This design was run with a modified .lib file in place of the original IHP SG13G2 PDK's. Gate delays, capacitances and power were changed (see the excerpt below), so these are not the results of the original IHP SG13G2. The PDK's .lef, .gds and wire RC files are unchanged.

File: config.mk
export PLATFORM = ihp-sg13g2
export DESIGN_NAME = hazard_unit_ms
export DESIGN_NICKNAME = d
export VERILOG_FILES = /design/src/rtl/hazard_pkg.sv /design/src/rtl/hazard_scoreboard.sv /design/src/rtl/hazard_unit_ms.sv
export SDC_FILE = /design/constraint.sdc
export NUM_CORES = 1
export LEC_CHECK = 0
export ABC_AREA = 0
export BUFFER_PORTS_ARGS = -buffer_cell sg13g2_buf_1
export CAP_MARGIN = 20
export CELL_PAD_IN_SITES_DETAIL_PLACEMENT = 0
export CELL_PAD_IN_SITES_GLOBAL_PLACEMENT = 2
export CORE_MARGIN = 24
export CORE_UTILIZATION = 34
export DETAILED_ROUTE_END_ITERATION = 8
export HOLD_SLACK_MARGIN = 0.1
export LIB_FILES = /design/modified/sg13g2_stdcell_typ_1p20V_25C.lib
export PLACE_DENSITY = 0.85
export SLEW_MARGIN = 20
export SYNTH_ARGS = -nofsm -noshare
export SYNTH_HDL_FRONTEND = slang
export SYNTH_SLANG_ARGS = --single-unit
File: constraint.sdc
create_clock -name CLK -period 1 [get_ports CLK]
set_input_delay 0.05 -clock CLK [delete_from_list [all_inputs] [get_ports CLK]]
set_output_delay 0.05 -clock CLK [all_outputs]
set_load 0.03 [all_outputs]
File: src/rtl/hazard_pkg.sv
`default_nettype none
// ============================================================================
// Module   : hazard_pkg
// Brief    : Shared constants and forward-select width helper for the hazard unit.
// Revision : 1.0
// ============================================================================
package hazard_pkg;

    localparam int c_REG_W_DEFAULT = 5;
    localparam int c_N_FWD_DEFAULT = 3;
    localparam int FWD_NONE        = 0;

    // One code per forwarding stage plus the "no forward" code.
    function automatic int fwd_sel_w(input int n_fwd);
        return $clog2(n_fwd + 1);
    endfunction

endpackage
`default_nettype wire

File: src/rtl/hazard_scoreboard.sv
`default_nettype none
// ============================================================================
// Module   : hazard_scoreboard
// Brief    : Busy vector, outstanding-op tracking and timeout for the multicycle unit.
// Revision : 1.0
// ============================================================================
module hazard_scoreboard
    import hazard_pkg::*;
#(
    parameter int REG_W  = c_REG_W_DEFAULT,
    parameter int MC_TMO = 64
) (
    input  logic                clk,
    input  logic                rst_n,
    input  logic                i_mc_start,
    input  logic [REG_W-1:0]    i_mc_dst,
    input  logic                i_mc_done,
    input  logic                i_flush,
    output logic [2**REG_W-1:0] o_busy_vec,
    output logic                o_mc_busy,
    output logic                o_mc_err
);

    localparam int                 c_TMO_W   = $clog2(MC_TMO + 1);
    localparam logic [c_TMO_W-1:0] c_TMO_MAX = c_TMO_W'(MC_TMO);

    logic [2**REG_W-1:0] r_busy;
    logic [2**REG_W-1:0] w_busy_nxt;
    logic [REG_W-1:0]    r_mc_dst;
    logic                r_mc_busy;
    logic                r_mc_err;
    logic [c_TMO_W-1:0]  r_tmo_cnt;
    logic                w_accept;
    logic                w_done;
    logic                w_tmo_hit;

    assign w_accept  = i_mc_start & ~i_flush;
    assign w_done    = i_mc_done & r_mc_busy;
    assign w_tmo_hit = r_mc_busy & ~w_done & ~w_accept & (r_tmo_cnt == c_TMO_MAX - 1'b1);

    // Clear of the retiring op is applied before the set, so a same-register
    // retire/issue leaves the bit set.
    always_comb begin
        w_busy_nxt = r_busy;
        if (w_done) begin
            w_busy_nxt[r_mc_dst] = 1'b0;
        end
        if (w_accept && (i_mc_dst != '0)) begin
            w_busy_nxt[i_mc_dst] = 1'b1;
        end
        w_busy_nxt[0] = 1'b0;
    end

    always_ff @(posedge clk or negedge rst_n) begin
        if (!rst_n) begin
            r_busy    <= '0;
            r_mc_dst  <= '0;
            r_mc_busy <= 1'b0;
            r_mc_err  <= 1'b0;
            r_tmo_cnt <= '0;
        end else begin
            r_busy <= w_busy_nxt;
            if (w_accept) begin
                r_mc_busy <= 1'b1;
                r_mc_dst  <= i_mc_dst;
            end else if (w_done) begin
                r_mc_busy <= 1'b0;
            end
            if (w_accept || w_done || !r_mc_busy) begin
                r_tmo_cnt <= '0;
            end else if (r_tmo_cnt != c_TMO_MAX) begin
                r_tmo_cnt <= r_tmo_cnt + 1'b1;
            end
            if (w_tmo_hit) begin
                r_mc_err <= 1'b1;
            end
        end
    end

    assign o_busy_vec = r_busy;
    assign o_mc_busy  = r_mc_busy;
    assign o_mc_err   = r_mc_err;

endmodule
`default_nettype wire

File: src/rtl/hazard_unit_ms.sv
`default_nettype none
// ============================================================================
// Module   : hazard_unit_ms
// Brief    : Forwarding select and stall generation with a multicycle scoreboard.
//            Define HZRD_PERF_CNT_EN to add the STALL_CNT counter and CNT_CLR.
// Revision : 1.0
// ============================================================================
module hazard_unit_ms
    import hazard_pkg::*;
#(
    parameter int REG_W  = c_REG_W_DEFAULT,
    parameter int N_FWD  = c_N_FWD_DEFAULT,
    parameter int MC_TMO = 64
) (
    input  logic                          CLK,
    input  logic                          RESET_N,
    input  logic [REG_W-1:0]              RS_D,
    input  logic [REG_W-1:0]              RT_D,
    input  logic [REG_W-1:0]              RS_E,
    input  logic [REG_W-1:0]              RT_E,
    input  logic                          LOAD_E,
    input  logic                          MC_D,
    input  logic [N_FWD*REG_W-1:0]        FWD_DST,
    input  logic [N_FWD-1:0]              FWD_WE,
    input  logic [N_FWD-1:0]              FWD_RDY,
    input  logic                          MC_START,
    input  logic [REG_W-1:0]              MC_DST,
    input  logic                          MC_DONE,
    input  logic                          FLUSH,
`ifdef HZRD_PERF_CNT_EN
    input  logic                          CNT_CLR,
    output logic [31:0]                   STALL_CNT,
`endif
    output logic [fwd_sel_w(N_FWD)-1:0]   ALU_FWD_A,
    output logic [fwd_sel_w(N_FWD)-1:0]   ALU_FWD_B,
    output logic                          STALL,
    output logic                          MC_BUSY,
    output logic                          MC_ERR
);

    localparam int c_SEL_W = fwd_sel_w(N_FWD);

    logic [2**REG_W-1:0] w_busy_vec;
    logic [c_SEL_W-1:0]  w_sel_a;
    logic [c_SEL_W-1:0]  w_sel_b;
    logic                w_haz_a;
    logic                w_haz_b;
    logic                w_load_use;
    logic                w_sb_haz;
    logic                w_mc_struct;
    logic                w_stall;

    hazard_scoreboard #(
        .REG_W  (REG_W),
        .MC_TMO (MC_TMO)
    ) u_scoreboard (
        .clk        (CLK),
        .rst_n      (RESET_N),
        .i_mc_start (MC_START),
        .i_mc_dst   (MC_DST),
        .i_mc_done  (MC_DONE),
        .i_flush    (FLUSH),
        .o_busy_vec (w_busy_vec),
        .o_mc_busy  (MC_BUSY),
        .o_mc_err   (MC_ERR)
    );

    // Walk from the oldest stage down so the nearest matching stage wins.
    always_comb begin
        w_sel_a = c_SEL_W'(FWD_NONE);
        w_sel_b = c_SEL_W'(FWD_NONE);
        w_haz_a = 1'b0;
        w_haz_b = 1'b0;
        for (int i = N_FWD - 1; i >= 0; i--) begin
            if (FWD_WE[i] && (FWD_DST[i*REG_W +: REG_W] == RS_E) && (RS_E != '0)) begin
                w_sel_a = c_SEL_W'(i + 1);
                w_haz_a = ~FWD_RDY[i];
            end
            if (FWD_WE[i] && (FWD_DST[i*REG_W +: REG_W] == RT_E) && (RT_E != '0)) begin
                w_sel_b = c_SEL_W'(i + 1);
                w_haz_b = ~FWD_RDY[i];
            end
        end
    end

    assign w_load_use  = LOAD_E && (RT_E != '0) && ((RS_D == RT_E) || (RT_D == RT_E));
    assign w_sb_haz    = ((RS_D != '0) && w_busy_vec[RS_D]) || ((RT_D != '0) && w_busy_vec[RT_D]);
    assign w_mc_struct = MC_D && (MC_BUSY || MC_START);
    assign w_stall     = w_haz_a | w_haz_b | w_load_use | w_sb_haz | w_mc_struct;

    assign ALU_FWD_A = w_sel_a;
    assign ALU_FWD_B = w_sel_b;
    assign STALL     = w_stall;

`ifdef HZRD_PERF_CNT_EN
    logic [31:0] r_stall_cnt;

    always_ff @(posedge CLK or negedge RESET_N) begin
        if (!RESET_N) begin
            r_stall_cnt <= '0;
        end else if (CNT_CLR) begin
            r_stall_cnt <= '0;
        end else if (w_stall && (r_stall_cnt != 32'hFFFF_FFFF)) begin
            r_stall_cnt <= r_stall_cnt + 32'd1;
        end
    end

    assign STALL_CNT = r_stall_cnt;
`endif

endmodule
`default_nettype wire

File: ihp-sg13g2_excerpts/config.mk
# Excerpt of ihp-sg13g2/config.mk
# The design's config.mk overrides what is set with ?=.
export DONT_USE_CELLS += \
sg13g2_lgcp_1 \
sg13g2_sighold \
sg13g2_slgcp_1 \
sg13g2_dfrbp_2
export MIN_ROUTING_LAYER    ?= Metal2
export MAX_ROUTING_LAYER    ?= Metal5
File: ihp-sg13g2_excerpts/tech.lef
# Excerpt of ihp-sg13g2/lef/sg13g2_tech.lef
LAYER Metal1
  TYPE ROUTING ;
  DIRECTION HORIZONTAL ;
  PITCH 0.42 ;
  WIDTH 0.16 ;
END Metal1
LAYER Metal2
  TYPE ROUTING ;
  DIRECTION VERTICAL ;
  PITCH 0.48 ;
  WIDTH 0.20 ;
END Metal2
LAYER Metal3
  TYPE ROUTING ;
  DIRECTION HORIZONTAL ;
  PITCH 0.42 ;
  WIDTH 0.20 ;
END Metal3
LAYER Metal4
  TYPE ROUTING ;
  DIRECTION VERTICAL ;
  PITCH 0.48 ;
  WIDTH 0.20 ;
END Metal4
LAYER Metal5
  TYPE ROUTING ;
  DIRECTION HORIZONTAL ;
  PITCH 0.42 ;
  WIDTH 0.20 ;
END Metal5
# Excerpt of ihp-sg13g2/lef/sg13g2_stdcell.lef
SITE CoreSite
  CLASS CORE ;
  SIZE 0.48 BY 3.78 ;
END CoreSite
File: ihp-sg13g2_excerpts/setRC.tcl
# Excerpt of ihp-sg13g2/setRC.tcl
# kohm/um and pF/um, for estimates until the routed wires are extracted.
set_layer_rc -layer Metal2 -resistance 2.53519E-03 -capacitance 1.69121E-04
set_layer_rc -layer Metal3 -resistance 1.54329E-03 -capacitance 1.82832E-04
set_layer_rc -layer Metal4 -resistance 6.31424E-04 -capacitance 1.66454E-04
set_layer_rc -layer Metal5 -resistance 6.84051E-04 -capacitance 8.57431E-05
set_wire_rc -signal -resistance 2.07259E-03 -capacitance 1.73072E-04
set_wire_rc -clock -resistance 2.48603E-03 -capacitance 1.44812E-04
File: ihp-sg13g2_excerpts/modified/cells.lib
/* Modified .lib (not the original IHP SG13G2 values) */
/* Excerpt of the modified library that the flow read. Cells: for some kinds of gate, the type with
   the most instances after synthesis (run 1). It also covers part of the worst setup path after
   synthesis (run 1). Delay tables are given for some arcs of that path, cut to the rows and columns
   near its slews and loads. Where several tables fit an arc's edges, the slowest sets its delay;
   tables that set no delay on this path are left out. The other tables are samples, cut to their
   first index points. Everything else is left out. */
/* /design/modified/sg13g2_stdcell_typ_1p20V_25C.lib (modified) */
library (sg13g2_stdcell_typ_1p20V_25C) {
  delay_model : table_lookup;
  capacitive_load_unit (1,pf);
  leakage_power_unit : "1pW";
  time_unit : "1ns";
  voltage_unit : "1V";
  input_threshold_pct_fall : 50;
  input_threshold_pct_rise : 50;
  nom_voltage : 1.2;
  output_threshold_pct_fall : 50;
  output_threshold_pct_rise : 50;
  slew_lower_threshold_pct_fall : 20;
  slew_lower_threshold_pct_rise : 20;
  slew_upper_threshold_pct_fall : 80;
  slew_upper_threshold_pct_rise : 80;
  power_lut_template (POWER_7x7ds1) {
    variable_1 : input_transition_time;
    variable_2 : total_output_net_capacitance;
  }
  lu_table_template (TIMING_DELAY_7x7ds1) {
    variable_1 : input_net_transition;
    variable_2 : total_output_net_capacitance;
  }
  power_lut_template (passive_POWER_7x1ds1) {
    variable_1 : input_transition_time;
  }
  cell (sg13g2_a21oi_1) {
    area : 9.072;
    cell_leakage_power : 61.8176;
    pin (Y) {
      direction : "output";
      function : "!((A1*A2)+B1)";
      max_capacitance : 0.3;
      timing () {
        related_pin : "A1";
        timing_sense : negative_unate;
        timing_type : combinational;
        cell_rise (TIMING_DELAY_7x7ds1) {
          index_1 ("0.0186, 0.0966");
          index_2 ("0.001, 0.0234");
          values ( \
            "0.0337753, 0.128666", \
            "0.0523064, 0.152037" \
          );
        }
      }
    }
    pin (A1) {
      direction : "input";
      capacitance : 0.00343587;
      rise_capacitance : 0.00340395;
      fall_capacitance : 0.00346779;
    }
    pin (A2) {
      direction : "input";
      capacitance : 0.00347642;
      rise_capacitance : 0.00352923;
      fall_capacitance : 0.0034236;
    }
    pin (B1) {
      direction : "input";
      capacitance : 0.00328125;
      rise_capacitance : 0.00336163;
      fall_capacitance : 0.00320088;
    }
  }
  cell (sg13g2_and2_1) {
    area : 9.072;
    cell_leakage_power : 67.4289;
    pin (X) {
      direction : "output";
      function : "(A*B)";
      max_capacitance : 0.3;
    }
    pin (A) {
      direction : "input";
      capacitance : 0.00320363;
      rise_capacitance : 0.00320591;
      fall_capacitance : 0.00320133;
    }
    pin (B) {
      direction : "input";
      capacitance : 0.00319551;
      rise_capacitance : 0.00326277;
      fall_capacitance : 0.00312825;
    }
  }
  cell (sg13g2_and4_1) {
    area : 14.5152;
    pin (X) {
      direction : "output";
      function : "(A*B*C*D)";
      max_capacitance : 0.3;
      timing () {
        related_pin : "D";
        timing_sense : positive_unate;
        timing_type : combinational;
        cell_fall (TIMING_DELAY_7x7ds1) {
          index_1 ("0.0186, 0.0966, 0.174");
          index_2 ("0.001, 0.0234");
          values ( \
            "0.0755129, 0.13527", \
            "0.115428, 0.175677", \
            "0.143619, 0.205319" \
          );
        }
      }
    }
    pin (A) {
      direction : "input";
      capacitance : 0.00298591;
      rise_capacitance : 0.00296906;
      fall_capacitance : 0.00300276;
    }
    pin (B) {
      direction : "input";
      capacitance : 0.0031447;
      rise_capacitance : 0.00318813;
      fall_capacitance : 0.00310125;
    }
    pin (C) {
      direction : "input";
      capacitance : 0.0031389;
      rise_capacitance : 0.00319406;
      fall_capacitance : 0.00308374;
    }
    pin (D) {
      direction : "input";
      capacitance : 0.00314893;
      rise_capacitance : 0.00321599;
      fall_capacitance : 0.00308186;
    }
  }
  cell (sg13g2_buf_2) {
    area : 9.072;
    cell_leakage_power : 136.159;
    pin (X) {
      direction : "output";
      function : "A";
      max_capacitance : 0.6;
      timing () {
        related_pin : "A";
        timing_sense : positive_unate;
        timing_type : combinational;
        cell_rise (TIMING_DELAY_7x7ds1) {
          index_1 ("0.0186, 0.0966");
          index_2 ("0.001, 0.0468");
          values ( \
            "0.0599931, 0.135036", \
            "0.100054, 0.176254" \
          );
        }
      }
    }
    pin (A) {
      direction : "input";
      capacitance : 0.00290738;
      rise_capacitance : 0.00295593;
      fall_capacitance : 0.00285883;
    }
  }
  cell (sg13g2_dfrbpq_1) {
    area : 48.9888;
    cell_leakage_power : 306.31;
    pin (Q) {
      direction : "output";
      function : "IQ";
      max_capacitance : 0.3;
      timing () {
        related_pin : "CLK";
        timing_sense : non_unate;
        timing_type : rising_edge;
        cell_rise (TIMING_DELAY_7x7ds1) {
          index_1 ("0.0186, 0.0966");
          index_2 ("0.001, 0.0234");
          values ( \
            "0.168817, 0.23928", \
            "0.209394, 0.280478" \
          );
        }
      }
    }
    pin (CLK) {
      direction : "input";
      capacitance : 0.00396064;
      rise_capacitance : 0.00424617;
      fall_capacitance : 0.00362752;
      internal_power () {
        rise_power (passive_POWER_7x1ds1) {
          index_1 ("0.0186, 0.0966");
          values ( \
            "0.00684902, 0.00660951" \
          );
        }
      }
    }
    pin (D) {
      direction : "input";
      capacitance : 0.00203006;
      rise_capacitance : 0.00201563;
      fall_capacitance : 0.0020445;
    }
    pin (RESET_B) {
      direction : "input";
      capacitance : 0.00727392;
      rise_capacitance : 0.00728812;
      fall_capacitance : 0.00726208;
    }
    ff (IQ,IQN) {
      clear : "RESET_B'";
      clocked_on : "CLK";
      next_state : "D";
    }
  }
  cell (sg13g2_inv_1) {
    area : 5.4432;
    cell_leakage_power : 32.1316;
    pin (Y) {
      direction : "output";
      function : "!(A)";
      max_capacitance : 0.3;
      timing () {
        related_pin : "A";
        timing_sense : negative_unate;
        timing_type : combinational;
        cell_rise (TIMING_DELAY_7x7ds1) {
          index_1 ("0.0186, 0.0966, 0.174");
          index_2 ("0.001, 0.0234");
          values ( \
            "0.0168631, 0.0696155", \
            "0.0326634, 0.104451", \
            "0.0405566, 0.132045" \
          );
        }
      }
    }
    pin (A) {
      direction : "input";
      capacitance : 0.00289612;
      rise_capacitance : 0.00294839;
      fall_capacitance : 0.00284387;
    }
  }
  cell (sg13g2_mux4_1) {
    area : 38.1024;
    cell_leakage_power : 195.29;
    pin (X) {
      direction : "output";
      function : "(A0*(!S0*!S1))+(A1*(S0*!S1))+(A2*(!S0*S1))+(A3*(S0*S1))";
      max_capacitance : 0.3;
      timing () {
        related_pin : "A0";
        timing_sense : positive_unate;
        timing_type : combinational;
        cell_rise (TIMING_DELAY_7x7ds1) {
          index_1 ("0.0186, 0.0966");
          index_2 ("0.001, 0.0234, 0.039");
          values ( \
            "0.116869, 0.184599, 0.222821", \
            "0.144879, 0.212724, 0.25096" \
          );
        }
      }
      internal_power () {
        related_pin : "S1";
        rise_power (POWER_7x7ds1) {
          index_1 ("0.0186, 0.0966, 0.174");
          index_2 ("0.001, 0.0234, 0.039");
          values ( \
            "0.00639536, 0.00665268, 0.00669198", \
            "0.00664769, 0.00695935, 0.00697982", \
            "0.00688157, 0.00711729, 0.00717921" \
          );
        }
      }
    }
    pin (A0) {
      direction : "input";
      capacitance : 0.00361712;
      rise_capacitance : 0.00367364;
      fall_capacitance : 0.0035606;
    }
    pin (A1) {
      direction : "input";
      capacitance : 0.00358766;
      rise_capacitance : 0.00364072;
      fall_capacitance : 0.00353462;
    }
    pin (A2) {
      direction : "input";
      capacitance : 0.00361537;
      rise_capacitance : 0.00366964;
      fall_capacitance : 0.00356109;
    }
    pin (A3) {
      direction : "input";
      capacitance : 0.00369565;
      rise_capacitance : 0.00374841;
      fall_capacitance : 0.00364289;
    }
    pin (S0) {
      direction : "input";
      capacitance : 0.0107234;
      rise_capacitance : 0.0127799;
      fall_capacitance : 0.00866697;
    }
    pin (S1) {
      direction : "input";
      capacitance : 0.00652346;
      rise_capacitance : 0.00659529;
      fall_capacitance : 0.00645164;
    }
  }
  cell (sg13g2_nand2_1) {
    area : 7.2576;
    cell_leakage_power : 40.6228;
    pin (Y) {
      direction : "output";
      function : "!(A*B)";
      max_capacitance : 0.3;
    }
    pin (A) {
      direction : "input";
      capacitance : 0.00398258;
      rise_capacitance : 0.00404014;
      fall_capacitance : 0.00392502;
    }
    pin (B) {
      direction : "input";
      capacitance : 0.00410981;
      rise_capacitance : 0.00427252;
      fall_capacitance : 0.00394708;
    }
  }
  cell (sg13g2_nand4_1) {
    area : 10.8864;
    pin (Y) {
      direction : "output";
      function : "!(A*B*C*D)";
      max_capacitance : 0.3;
      timing () {
        related_pin : "D";
        timing_sense : negative_unate;
        timing_type : combinational;
        cell_fall (TIMING_DELAY_7x7ds1) {
          index_1 ("0.0186, 0.0966");
          index_2 ("0.001, 0.0234");
          values ( \
            "0.0738311, 0.232192", \
            "0.0968267, 0.258087" \
          );
        }
      }
    }
    pin (A) {
      direction : "input";
      capacitance : 0.00396202;
      rise_capacitance : 0.00400541;
      fall_capacitance : 0.00391862;
    }
    pin (B) {
      direction : "input";
      capacitance : 0.00415427;
      rise_capacitance : 0.00428763;
      fall_capacitance : 0.00402089;
    }
    pin (C) {
      direction : "input";
      capacitance : 0.00418012;
      rise_capacitance : 0.00433102;
      fall_capacitance : 0.00402921;
    }
    pin (D) {
      direction : "input";
      capacitance : 0.00413909;
      rise_capacitance : 0.00430735;
      fall_capacitance : 0.00397084;
    }
  }
  cell (sg13g2_nor2_1) {
    area : 7.2576;
    cell_leakage_power : 36.4863;
    pin (Y) {
      direction : "output";
      function : "!(A+B)";
      max_capacitance : 0.3;
    }
    pin (A) {
      direction : "input";
      capacitance : 0.00434817;
      rise_capacitance : 0.00430742;
      fall_capacitance : 0.00438893;
    }
    pin (B) {
      direction : "input";
      capacitance : 0.00417426;
      rise_capacitance : 0.00427966;
      fall_capacitance : 0.00406884;
    }
  }
  cell (sg13g2_nor4_2) {
    area : 21.7728;
    pin (Y) {
      direction : "output";
      function : "!(A+B+C+D)";
      max_capacitance : 0.6;
      timing () {
        related_pin : "A";
        timing_sense : negative_unate;
        timing_type : combinational;
        cell_rise (TIMING_DELAY_7x7ds1) {
          index_1 ("0.0186, 0.0966, 0.174");
          index_2 ("0.001, 0.0468, 0.078");
          values ( \
            "0.0956354, 0.332058, 0.490625", \
            "0.117528, 0.354423, 0.513559", \
            "0.13185, 0.371222, 0.530539" \
          );
        }
      }
    }
    pin (A) {
      direction : "input";
      capacitance : 0.0082352;
      rise_capacitance : 0.00814006;
      fall_capacitance : 0.00833032;
    }
    pin (B) {
      direction : "input";
      capacitance : 0.00817554;
      rise_capacitance : 0.00815073;
      fall_capacitance : 0.00820033;
    }
    pin (C) {
      direction : "input";
      capacitance : 0.00811105;
      rise_capacitance : 0.00815121;
      fall_capacitance : 0.00807088;
    }
    pin (D) {
      direction : "input";
      capacitance : 0.00791358;
      rise_capacitance : 0.00817771;
      fall_capacitance : 0.00764944;
    }
  }
  cell (sg13g2_o21ai_1) {
    area : 9.072;
    cell_leakage_power : 94.98;
    pin (Y) {
      direction : "output";
      function : "!((A1+A2)*B1)";
      max_capacitance : 0.3;
      timing () {
        related_pin : "A1";
        timing_sense : negative_unate;
        timing_type : combinational;
        cell_rise (TIMING_DELAY_7x7ds1) {
          index_1 ("0.0186, 0.0966, 0.174");
          index_2 ("0.001, 0.0234, 0.039");
          values ( \
            "0.0401049, 0.134176, 0.19859", \
            "0.057209, 0.153619, 0.218203", \
            "0.0683304, 0.170259, 0.235079" \
          );
        }
      }
      internal_power () {
        related_pin : "B1";
        rise_power (POWER_7x7ds1) {
          index_1 ("0.0186, 0.0966");
          index_2 ("0.001, 0.0234, 0.039");
          values ( \
            "0.00117378, 0.00152972, 0.00152444", \
            "0.00106748, 0.00136613, 0.00139314" \
          );
        }
      }
    }
    pin (A1) {
      direction : "input";
      capacitance : 0.00320297;
      rise_capacitance : 0.00329097;
      fall_capacitance : 0.00311497;
    }
    pin (A2) {
      direction : "input";
      capacitance : 0.00317357;
      rise_capacitance : 0.00335116;
      fall_capacitance : 0.00299598;
    }
    pin (B1) {
      direction : "input";
      capacitance : 0.00304915;
      rise_capacitance : 0.00313464;
      fall_capacitance : 0.00296366;
    }
  }
  cell (sg13g2_or2_1) {
    area : 9.072;
    cell_leakage_power : 67.788;
    pin (X) {
      direction : "output";
      function : "(A+B)";
      max_capacitance : 0.3;
    }
    pin (A) {
      direction : "input";
      capacitance : 0.00348094;
      rise_capacitance : 0.00346761;
      fall_capacitance : 0.00349425;
    }
    pin (B) {
      direction : "input";
      capacitance : 0.00323894;
      rise_capacitance : 0.00331203;
      fall_capacitance : 0.00316583;
    }
  }
  cell (sg13g2_or4_1) {
    area : 14.5152;
    pin (X) {
      direction : "output";
      function : "(A+B+C+D)";
      max_capacitance : 0.3;
      timing () {
        related_pin : "B";
        timing_sense : positive_unate;
        timing_type : combinational;
        cell_fall (TIMING_DELAY_7x7ds1) {
          index_1 ("0.0186, 0.0966");
          index_2 ("0.001, 0.0234, 0.039");
          values ( \
            "0.170445, 0.252163, 0.290925", \
            "0.19538, 0.277245, 0.316177" \
          );
        }
      }
    }
    pin (A) {
      direction : "input";
      capacitance : 0.00364887;
      rise_capacitance : 0.00366744;
      fall_capacitance : 0.0036303;
    }
    pin (B) {
      direction : "input";
      capacitance : 0.00352098;
      rise_capacitance : 0.00357047;
      fall_capacitance : 0.0034715;
    }
    pin (C) {
      direction : "input";
      capacitance : 0.00347479;
      rise_capacitance : 0.00354667;
      fall_capacitance : 0.00340292;
    }
    pin (D) {
      direction : "input";
      capacitance : 0.00335903;
      rise_capacitance : 0.00350606;
      fall_capacitance : 0.00321199;
    }
  }
  cell (sg13g2_xor2_1) {
    area : 14.5152;
    cell_leakage_power : 88.7122;
    pin (X) {
      direction : "output";
      function : "(A^B)";
      max_capacitance : 0.3;
      timing () {
        related_pin : "A";
        timing_sense : positive_unate;
        timing_type : combinational;
        when : "!B";
        cell_fall (TIMING_DELAY_7x7ds1) {
          index_1 ("0.0186, 0.0966");
          index_2 ("0.001, 0.0234, 0.039");
          values ( \
            "0.0964226, 0.164109, 0.203064", \
            "0.12824, 0.197042, 0.236191" \
          );
        }
      }
    }
    pin (A) {
      direction : "input";
      capacitance : 0.00695178;
      rise_capacitance : 0.00703452;
      fall_capacitance : 0.00686902;
    }
    pin (B) {
      direction : "input";
      capacitance : 0.00621409;
      rise_capacitance : 0.00631229;
      fall_capacitance : 0.00611588;
    }
  }
}
The following results are with the modified .lib, not the original.
Use of the excerpt's cells after synthesis (run 1) --
Instances and area:
- o21ai_1 | number 68, total area 616.9 µm²
- dfrbpq_1 | number 45, total area 2204.5 µm²
- xor2_1 | number 33, total area 479.0 µm²
- nand2_1 | number 19, total area 137.9 µm²
- mux4_1 | number 15, total area 571.5 µm²
- nor2_1 | number 12, total area 87.1 µm²
- nand4_1 | number 8, total area 87.1 µm²
- inv_1 | number 8, total area 43.5 µm²
- buf_2 | number 7, total area 63.5 µm²
- a21oi_1 | number 5, total area 45.4 µm²
- or2_1 | number 4, total area 36.3 µm²
- and2_1 | number 3, total area 27.2 µm²
- nor4_2 | number 2, total area 43.5 µm²
- and4_1 | number 2, total area 29.0 µm²
- or4_1 | number 2, total area 29.0 µm²
- other types (13) | number 78, total area 885.4 µm²
- total | number 311, total area 5386.9 µm²

Cell delays on the worst setup path before layout (run 1) --
OpenSTA, ideal clock, no wires.
Launch: path type in2out, input arrival 0.0500 ns
Arcs:
- xor2_1 | arc A->X, transitions fall->fall, input transition 0.0000 ns, fanout 1, load 0.0083 pF, cell delay 0.1109 ns
- nor4_2 | arc A->Y, transitions fall->rise, input transition 0.0727 ns, fanout 1, load 0.0043 pF, cell delay 0.1279 ns
- nand4_1 | arc D->Y, transitions rise->fall, input transition 0.0885 ns, fanout 4, load 0.0127 pF, cell delay 0.1786 ns
- and4_1 | arc D->X, transitions fall->fall, input transition 0.1562 ns, fanout 1, load 0.0035 pF, cell delay 0.1439 ns
- or4_1 | arc B->X, transitions fall->fall, input transition 0.0286 ns, fanout 1, load 0.0034 pF, cell delay 0.1824 ns
- or4_1 | arc C->X, transitions fall->fall, input transition 0.0408 ns, fanout 1, load 0.0300 pF, cell delay 0.2613 ns
At the end point: arrival 1.0550 ns, required time 0.9500 ns, setup slack -0.1050 ns

The following results are with the modified .lib, not the original.
==> results of run 1 <==
[cells by family (layout without fill, tap and decap cells)]
logic type	count (synthesis)	count (layout)	share of synthesized area
compound gates	80	80	0.140
xor+xnor	46	46	0.124
buf+inv	21	190	0.0307
flops	45	45	0.409
mux	21	21	0.126
simple gates	98	98	0.169
[per-stage QoR]
stage                     std cells  hold slack (ns)   util  power, mW
after detailed placement        450            0.246  0.432       2.93
final                           480            0.173  0.499       3.86
after CTS                       476            0.166  0.474       3.81
after floorplan                 311            0.112      -       2.48
after global placement          450            0.245  0.432       2.89
after global routing            480            0.167  0.499       4.09
[layout make-up]
class | instances | area, um2
clock buffers | 12 | 174
repair buffers | 170 | 2060
flip-flops and latches | 45 | 2210
multi-input cells | 245 | 3100
inverters | 8 | 45.4
fillers | 878 | 7620
[cell usage in the layout (no fill, tap or decap), types with 2 or more instances in the layout]
master          n
nor2_1         12
a221oi_1        4
dfrbpq_2        4
nand4_1         8
nand3_1         8
a21oi_1         3
a21oi_2         2
or2_1           4
a21o_1          2
dlygate4sd3_1   9
buf_4          19
o21ai_1        68
buf_16          4
dfrbpq_1       41
inv_1           7
nor2b_1         8
buf_1          98
nor4_1          2
nor4_2          8
and2_1          2
buf_8          31
and4_1          2
buf_2          21
mux4_1         15
mux2_1          6
nand2_1        18
nor3_1          5
nand2b_1       15
or4_1           2
xnor2_1        13
xor2_1         33
[synthesized netlist by cell type (all sizes together) (2+ instances only)]
| master | count | area share |
|---|---|---|
| o21ai | 68 | 0.11 |
| dfrbpq | 45 | 0.41 |
| xor2 | 33 | 0.089 |
| nand2 | 19 | 0.026 |
| mux4 | 15 | 0.11 |
| nand2b | 15 | 0.025 |
| buf | 13 | 0.023 |
| xnor2 | 13 | 0.035 |
| nor2 | 12 | 0.016 |
| nor4 | 10 | 0.024 |
| nor2b | 9 | 0.015 |
| inv | 8 | 0.0081 |
| nand3 | 8 | 0.013 |
| nand4 | 8 | 0.016 |
| mux2 | 6 | 0.020 |
| a21oi | 5 | 0.0084 |
| nor3 | 5 | 0.0084 |
| a221oi | 4 | 0.011 |
| or2 | 4 | 0.0067 |
| and2 | 3 | 0.0051 |
| a21o | 2 | 0.0047 |
| and4 | 2 | 0.0054 |
| or4 | 2 | 0.0054 |
[worst paths after layout]
kind                                                   from                          end  cells past startpoint
worst min register to register  u_scoreboard.o_busy_vec[10]  u_scoreboard.o_busy_vec[10]                      2
worst max register to register    u_scoreboard.r_tmo_cnt[0]    u_scoreboard.r_tmo_cnt[5]                      6
min in group asynchronous                           RESET_N     u_scoreboard.r_mc_dst[0]                      3
worst max-delay path             u_scoreboard.o_busy_vec[6]                        STALL                      7
max in group asynchronous                           RESET_N  u_scoreboard.o_busy_vec[28]                      4
worst min-delay path                                  FLUSH  u_scoreboard.o_busy_vec[17]                      5
[flip-flops by register name, summed over array words and instances (netlist names)]
name / count
u_scoreboard.o_mc_busy: 1
u_scoreboard.r_tmo_cnt: 7
u_scoreboard.o_mc_err: 1
u_scoreboard.o_busy_vec: 31
u_scoreboard.r_mc_dst: 5
[repair_timing]
| action | 4_1_cts | 5_1_grt |
|---|---|---|
| pin swaps | 13 | 21 |
| setup buffers | 6 | 7 |
| endpoints found under the hold margin | 18 | 0 |
| cloned | 0 | 0 |
| setup endpoints to repair | 5 | 7 |
| hold buffers | 9 | 0 |
| resized for setup | 51 | 48 |
[per-layer routing]
layer / GRT usage / routed length, um
Metal5: 0 / 0
Metal4: 0.00145 / 431
Metal3: 0.0986 / 6250
Metal2: 0.145 / 6880
[power breakdown]
| part | internal, mW | total (mW) | switching [mW] |
|---|---|---|---|
| logic | 0.534 | 1.09 | 0.554 |
| clock network | 0.334 | 0.818 | 0.484 |
| registers | 1.76 | 1.95 | 0.187 |
[critical path, cell delays in order, from the launching register on]
cell      delay [ns]
dfrbpq_2        0.23
mux2_1          0.11
a221oi_1        0.14
nor2_1          0.05
a221oi_1        0.10
o21ai_1         0.05
or4_1           0.18
buf_4           0.11
==> results by group, run 1 <==
Run status
  – Outcome: complete, but fails checks
  – Failing checks: negative setup slack

Drt
  – Vias per cell: 6.14
  – DR pass1 iterations: 4
  – Detail Route Antenna Nets: 0
  – WL/cell: 28.3 um
  – Iter 0 DRT Violations: 230
  – Drt total wl: 13.6 mm
  – Vias: 2,949
  – DRC: 0

Finish
  – N_diodes: 0
  – Layout cell share with drive strength beyond 1: 0.194
  – Net count, final: 532
  – Fin area: 7600 um2
  – P&R area growth vs syn: 41.0%

Global route
  – Pin count of the biggest net entering global routing: 9
  – Grt total ovfl: 0
  – Number of antenna violations at the first check in global routing: 0
  – First-pass GRT wire length: 20.9 mm
  – Vias in the first global route: 3,127
  – GRT Overall Usage: 0.0600

Logic synthesis
  – Predominant post-synthesis flop cell: dfrbpq_1
  – Share of the yosys chip area belonging to registers: 0.409
  – Yosys warnings: 1
  – Mean Syn Cell Area: 17.3 um2
  – #FFs+latches synth: 45
  – Distinct cells, synth: 28
  – Synthesized instance count: 311
  – Post-Syn Area: 5390 um2
  – Syn Nets: 364

Flow run
  – Maxcap violations: 0

Hold path
  – Hold Path Class: in -> reg

Place
  – Placement Cell Area: 6560 um2
  – # port buffers: 59
  – Setup WS pre-CTS: -0.333 ns
  – Final HPWL DP: 10.5 mm
  – Gpl congestion: 0.569

Clocking
  – Total CTS buffers: 9
  – Clock transition at path regs: 0.06 ns
  – Skew-Pair Late Insertion Delay: 0.26 ns
  – Root Driver: buf_4
  – Clk sinks: 45
  – CTS tree: built
  – CTS Buffer Depth: 2
  – H-tree depth: 3

Setup path
  – Worst Path Max Fanout: 3
  – Critical path capture point type: primary output
  – Worst EP required: 0.95 ns
  – Critical path arrival: 1.23 ns
  – Register-to-Register Setup Slack: 0.08 ns
  – Setup crit start kind: flop
  – Crit path kind: reg -> out

Timing
  – Fmax: 779 MHz
  – Setup ws final: -0.284 ns
  – Max Clock Skew: 0.00850 ns
  – Final period demand of the worst path: 1.28 ns
  – Slew @ Worst Pin: 0.288 ns
  – RSZ-0062 raised after global routing: true
  – Relative slew slack: 0.885
  – Final Hold Vio Count: 0
  – Setup Viol. Count Final: 2
  – Fin Setup TNS: -0.300 ns
  – Max-fanout violation count: 0
  – Final Max Tran Viols: 0
  – Final period utilization: 1.28

Die
  – Chip width: 174 um
  – Die height: 174 um
  – Core ar.: 15,200 um2
  – Boundary Pins: 60
  – Area of the die: 30,200 um2
  – Site row count: 32
  – Tap Count: 0
  – Initial Util: 0.354

Power
  – Leak: 228 nW
  – Max IR drop VDD: 0.00779 V
  – Cell area power density: 508 nW/um2
No activity file was read; power rests on OpenSTA's default activity.
==> run 2: changes to the inputs <==
==> constraint.sdc (replaced) <==
create_clock -name CLK -period 1 [get_ports CLK]
set_input_delay 0.05 -clock CLK [delete_from_list [all_inputs] [get_ports CLK]]
set_output_delay 0.05 -clock CLK [all_outputs]
set_load 0.01 [all_outputs]
The following results are with the modified .lib, not the original.
==> results by group, run 2 (synthesis gave the netlist of run 1 again) <==
Clocking
  – Total CTS buffers: 9 (unchanged)
  – CTS tree: built
  – CTS Buffer Depth: 2 (unchanged)
  – Clock transition at path regs: 0.06 ns (about the same)
  – H-tree depth: 3 (unchanged)
  – Root Driver: buf_4
  – Skew-Pair Late Insertion Delay: 0.26 ns (about the same)
  – Clk sinks: 45 (unchanged)

Power
  – Internal Power: 2.59 mW (-1.7%)
  – Max IR drop VDD: 0.00394 V (-49%)
  – Switch Pwr: 1.19 mW (-3.2%)
  – Share of power burned in registers: 0.523 (+0.017)
  – Logic pwr share: 0.262 (-0.020)
  – Switching Share: 0.314 (-0.00324)
  – Leak: 231 nW (+1.3%)
  – Cell area power density: 517 nW/um2 (+1.9%)
  – Clock power share: 0.215 (+0.003)

Finish
  – # fillers: 897 (+2.2%)
  – Net count, final: 506 (-4.9%)
  – Most common cell after layout, fill and taps aside: buf_1
  – Layout cell share with drive strength beyond 1: 0.211 (+0.0177)
  – Fin area: 7290 um2 (-4.0%)
  – N_diodes: 0 (unchanged)
  – Most used cells in the layout excluding fill and tap cells: buf_1 (84), o21ai_1 (68), xor2_1 (33), dfrbpq_1 (28), buf_8 (22)
  – P&R area growth vs syn: 35.4%
  – Largest register FFs: 31 (unchanged)
  – Layout Cells excl Fill: 454 (-5.4%)

Die
  – Chip width: 174 um (unchanged)
  – Boundary Pins: 60 (unchanged)
  – Area of the die: 30,200 um2 (unchanged)
  – Site row count: 32 (unchanged)
  – Initial Util: 0.354 (unchanged)
  – Tap Count: 0 (unchanged)
  – Die height: 174 um (unchanged)
  – Core ar.: 15,200 um2 (unchanged)

Timing
  – Final period demand of the worst path: 1.25 ns (-0.0374 ns)
  – Max-fanout violation count: 0 (unchanged)
  – Final Max Tran Viols: 0 (unchanged)
  – Final Hold Vio Count: 0 (unchanged)
  – Hold slack: 0.166 ns (-0.00668 ns)
  – Slew @ Worst Pin: 0.326 ns (+0.0381 ns)
  – Max Clock Skew: 0.00504 ns (-0.00346 ns)
  – Setup Viol. Count Final: 2 (unchanged)
  – Setup ws final: -0.246 ns (+0.0374 ns)
  – RSZ-0062 raised after global routing: true
  – Final period utilization: 1.25 (-0.0374)
  – Fmax: 803 MHz (+3.0%)
  – Relative slew slack: 0.870 (-0.0152)

Run status
  – Failing checks: negative setup slack
  – Outcome: complete, but fails checks

Global route
  – Pin count of the biggest net entering global routing: 9 (unchanged)
  – GRT Overall Usage: 0.0561 (-0.00393)
  – Grt total ovfl: 0 (unchanged)
  – Number of antenna violations at the first check in global routing: 0 (unchanged)
  – First-pass GRT wire length: 19.6 mm (-6.5%)
  – Vias in the first global route: 2,937 (-6.1%)

Setup path
  – Critical path arrival: 1.20 ns (-0.03 ns)
  – CP max stage delay: 0.23 ns (about the same)
  – Worst EP required: 0.95 ns (about the same)
  – Cell mode on critical path: or4_1
  – Worst path cell trace: mux4_1 > nor2b_2 > nor4_1 > or4_1 > or4_1 > buf_2
  – Crit path kind: reg -> out
  – Setup crit start kind: flop
  – Critical path capture point type: primary output
  – Worst Path Max Fanout: 3 (unchanged)
  – CP max stage cell: dfrbpq_2

Place
  – Dpl cells: 422 (-6.2%)
  – Placement Cell Area: 6370 um2 (-2.9%)
  – Setup WS pre-CTS: -0.249 ns (+0.0844 ns)
  – Gpl congestion: 0.560 (-1.6%)
  – # port buffers: 59 (unchanged)
  – Final HPWL DP: 10.5 mm (about the same)

Drt
  – WL Metal2: 6.72 mm (-2.4%)
  – Detail Route Antenna Nets: 0 (unchanged)
  – DRC: 0 (unchanged)
  – Vias per cell: 6.19 (+0.71%)
  – Routed Metal3 length: 6.09 mm (-2.5%)
  – Vias: 2,809 (-4.7%)
  – Routed wl Metal4: 352 um (-18%)
  – Iter 0 DRT Violations: 142 (-38%)
  – Drt total wl: 13.2 mm (-2.9%)
  – WL/cell: 29.0 um (+2.6%)
  – DR pass1 iterations: 4 (unchanged)

Hold path
  – Hold Path Class: in -> reg

Flow run
  – Maxcap violations: 0 (unchanged)
run 2: cell types whose count changed in the layout (fill, tap and decap cells not counted), sizes merged:
| cell | change |
|---|---|
| buf | -26 |
run 2: cell type report:
type	instances	area, um2	share of cell area
sequential	45	2240	0.307
clock buffer	12	174	0.0239
inverter	8	49.0	0.00672
multi-input combinational	245	3110	0.427
timing repair buffer	144	1720	0.236
run 2: timing repair:
item,4_1_cts,5_1_grt
setup buffers,6,23
pin swaps,8,21
endpoints found under the hold margin,22,0
gates resized for setup,42,47
hold buffers,9,0
setup endpoints to repair,4,15
run 2: routing by layer:
layer | part of all wire | vias up | global-route usage
Metal1 | - | 1464 | -
Metal2 | 0.51 | 1283 | 0.132
Metal3 | 0.46 | 62 | 0.0955
Metal4 | 0.027 | 0 | 0.000436
Metal5 | 0 | - | 0
run 2: path summary, 6_finish.rpt:
check                                              end  slack (ns)                   startpoint  cells past startpoint
hold reg to reg            u_scoreboard.o_busy_vec[30]        0.30  u_scoreboard.o_busy_vec[30]                      2
setup reg to reg           u_scoreboard.o_busy_vec[14]        0.07       u_scoreboard.o_mc_busy                      6
hold / removal                u_scoreboard.r_mc_dst[1]        0.17                        FLUSH                      5
min in group asynchronous    u_scoreboard.r_tmo_cnt[0]        0.47                      RESET_N                      2
setup / recovery                                 STALL       -0.25   u_scoreboard.o_busy_vec[6]                      6
max in group asynchronous  u_scoreboard.o_busy_vec[31]        0.12                      RESET_N                      3
run 2: through the flow:
step                TNS, ns  power [mW]   util
floorplan                 0        2.46      -
global placement     -0.527        2.81  0.419
detailed placement   -0.561        2.84  0.419
CTS                  -0.274        3.74  0.453
global route         -0.516        3.98  0.479
finish               -0.261        3.77  0.479
run 2: power groups by stage:
stage | registers [mW] | clock network, mW | logic [mW]
after floorplan | 1.91 | 0 | 0.554
after global placement | 1.97 | 0 | 0.840
after detailed placement | 1.98 | 0 | 0.863
after CTS | 1.97 | 0.838 | 0.926
after global routing | 2.01 | 0.894 | 1.08
final | 1.97 | 0.811 | 0.987
run 2: critical path: cells and delay by family, from the launching register on:
family        cells  cell delay, ns
buf+inv           1            0.10
flops             1            0.23
mux               1            0.18
simple gates      4            0.43
==> run 3: changes to the inputs <==
--- a/config.mk
+++ b/config.mk
@@ -11,11 +11,12 @@
 export CELL_PAD_IN_SITES_DETAIL_PLACEMENT = 0
 export CELL_PAD_IN_SITES_GLOBAL_PLACEMENT = 2
 export CORE_MARGIN = 24
-export CORE_UTILIZATION = 34
+export CORE_UTILIZATION = 35
+export CTS_BUF_LIST = sg13g2_buf_4 sg13g2_buf_8
 export DETAILED_ROUTE_END_ITERATION = 8
 export HOLD_SLACK_MARGIN = 0.1
 export LIB_FILES = /design/modified/sg13g2_stdcell_typ_1p20V_25C.lib
-export PLACE_DENSITY = 0.85
+export PLACE_DENSITY = 0.87
 export SLEW_MARGIN = 20
 export SYNTH_ARGS = -nofsm -noshare
 export SYNTH_HDL_FRONTEND = slang
The following results are with the modified .lib, not the original.
==> results by group, run 3 (synthesis gave the netlist of run 1 again) <==
Run status
  – Outcome: complete, but fails checks
  – Failing checks: negative setup slack

Die
  – Initial Util: 0.360 (+0.00549)
  – Core ar.: 15,000 um2 (-1.5%)
  – Tap Count: 0 (unchanged)
  – Boundary Pins: 60 (unchanged)
  – Chip width: 172 um (-1.0%)
  – Area of the die: 29,600 um2 (-2.1%)
  – Site row count: 32 (unchanged)
  – Die height: 172 um (-1.0%)

Timing
  – Max-fanout violation count: 0 (unchanged)
  – Setup ws final: -0.249 ns (-0.00270 ns)
  – Max Clock Skew: 0.00962 ns (+0.00458 ns)
  – Slew @ Worst Pin: 0.273 ns (-0.0536 ns)
  – Final period utilization: 1.25 (+0.00270)
  – Fin Setup TNS: -0.265 ns (-0.00377 ns)
  – Hold slack: 0.155 ns (-0.0112 ns)
  – Final Max Tran Viols: 0 (unchanged)
  – Final Hold Vio Count: 0 (unchanged)
  – Final period demand of the worst path: 1.25 ns (+0.00270 ns)
  – Setup Viol. Count Final: 2 (unchanged)
  – Fmax: 801 MHz (-0.22%)
  – RSZ-0062 raised after global routing: true
  – Relative slew slack: 0.891 (+0.0214)

Clocking
  – CTS tree: built
  – H-tree depth: 3 (unchanged)
  – Root Driver: buf_4
  – Clock transition at path regs: 0.06 ns (about the same)
  – Skew-Pair Late Insertion Delay: 0.27 ns (about the same)
  – Clk sinks: 45 (unchanged)
  – Total CTS buffers: 9 (unchanged)
  – CTS Buffer Depth: 2 (unchanged)

Finish
  – Net count, final: 509 (+0.59%)
  – P&R area growth vs syn: 34.3%
  – N_diodes: 0 (unchanged)
  – Layout cell share with drive strength beyond 1: 0.186 (-0.0255)
  – Fin area: 7230 um2 (-0.82%)
  – Most used cells in the layout excluding fill and tap cells: buf_1 (91), o21ai_1 (68), xor2_1 (33), dfrbpq_1 (30)
  – Largest register FFs: 31 (unchanged)
  – Most common cell after layout, fill and taps aside: buf_1

Hold path
  – Hold Path Class: in -> reg

Power
  – Max IR drop VDD: 0.00862 V (+120%)
  – Tot Pwr: 3.76 mW (-0.35%)
  – Cell area power density: 520 nW/um2 (+0.47%)
  – Leak: 225 nW (-2.4%)

Drt
  – Detail Route Antenna Nets: 0 (unchanged)
  – Drt total wl: 12.8 mm (-2.7%)
  – Vias: 2,780 (-1.0%)
  – DRC: 0 (unchanged)
  – WL/cell: 28.0 um (-3.4%)
  – Vias per cell: 6.08 (-1.7%)
  – Iter 0 DRT Violations: 121 (-15%)
  – DR pass1 iterations: 4 (unchanged)

Setup path
  – Critical path capture point type: primary output
  – Crit path kind: reg -> out
  – Worst EP required: 0.95 ns (about the same)
  – Critical path arrival: 1.20 ns (about the same)
  – Worst Path Max Fanout: 3 (unchanged)
  – Setup crit start kind: flop

Place
  – Setup WS pre-CTS: -0.264 ns (-0.0151 ns)
  – Placement Cell Area: 6410 um2 (+0.63%)
  – # port buffers: 59 (unchanged)
  – Gpl congestion: 0.524 (-6.3%)
  – Final HPWL DP: 10.4 mm (-1.0%)

Global route
  – First-pass GRT wire length: 19.6 mm (+0.33%)
  – Number of antenna violations at the first check in global routing: 0 (unchanged)
  – GRT Overall Usage: 0.0592 (+0.00314)
  – Vias in the first global route: 2,989 (+1.8%)
  – Pin count of the biggest net entering global routing: 9 (unchanged)
  – Grt total ovfl: 0 (unchanged)

Flow run
  – Maxcap violations: 0 (unchanged)
[run 3: cell count changes in the layout (fill, tap and decap cells not counted), sizes merged]
cell	previous run	this run
dlygate4sd3	9	8
buf	147	151
[run 3: worst max-delay path, cell delays in order, from the launching register on]
cell	delay, ns
dfrbpq_1	0.24
mux4_1	0.17
mux4_1	0.16
nor2_1	0.05
o21ai_1	0.05
or4_1	0.17
buf_2	0.10
[run 3: path summary, 6_finish.rpt]
check,slack (ns),from,cells after the start,endpoint
worst max-delay path,-0.25,u_scoreboard.o_busy_vec[18],6,STALL
worst min-delay path,0.15,FLUSH,5,u_scoreboard.o_busy_vec[16]
worst max register to register,0.07,u_scoreboard.r_tmo_cnt[2],5,u_scoreboard.r_tmo_cnt[6]
worst min register to register,0.30,u_scoreboard.o_busy_vec[10],2,u_scoreboard.o_busy_vec[10]
max in group asynchronous,0.55,RESET_N,3,u_scoreboard.o_busy_vec[12]
min in group asynchronous,0.17,RESET_N,1,u_scoreboard.r_mc_dst[2]
[run 3: final cells by class]
class                           count  area (um2)
Sequential cell                    45        2230
Clock buffer                       12         174
Timing Repair Buffer              147        1690
Fill cell                         865        7750
Multi-Input combinational cell    245        3090
Inverter                            8        43.5
[run 3: metal layers]
layer   GRT usage  up-vias  wire [um]
Metal5          0        -          0
Metal4   0.000308        0         99
Metal1          -     1470          -
Metal3     0.0945       20       6010
Metal2      0.148     1290       6700
[run 3: report_power, final]
part	internal [mW]	switching, mW	total, mW
Clock	0.334	0.484	0.818
Sequential	1.78	0.197	1.97
Combinational	0.467	0.499	0.966
Total	2.58	1.18	3.76
[run 3: through the flow]
stage,instances,utilization
4_1_cts,450,0.465
3_5_place_dp,429,0.428
2_1_floorplan,311,-
5_1_grt,457,0.483
6_report,457,0.483
3_3_place_gp,429,0.428
[run 3: what timing repair did]
item	in CTS	in global routing
endpoints found under the hold margin	17	0
resized for setup	35	38
pin swaps	6	17
hold buffers	8	0
setup endpoints to repair	5	6
setup buffers	2	8
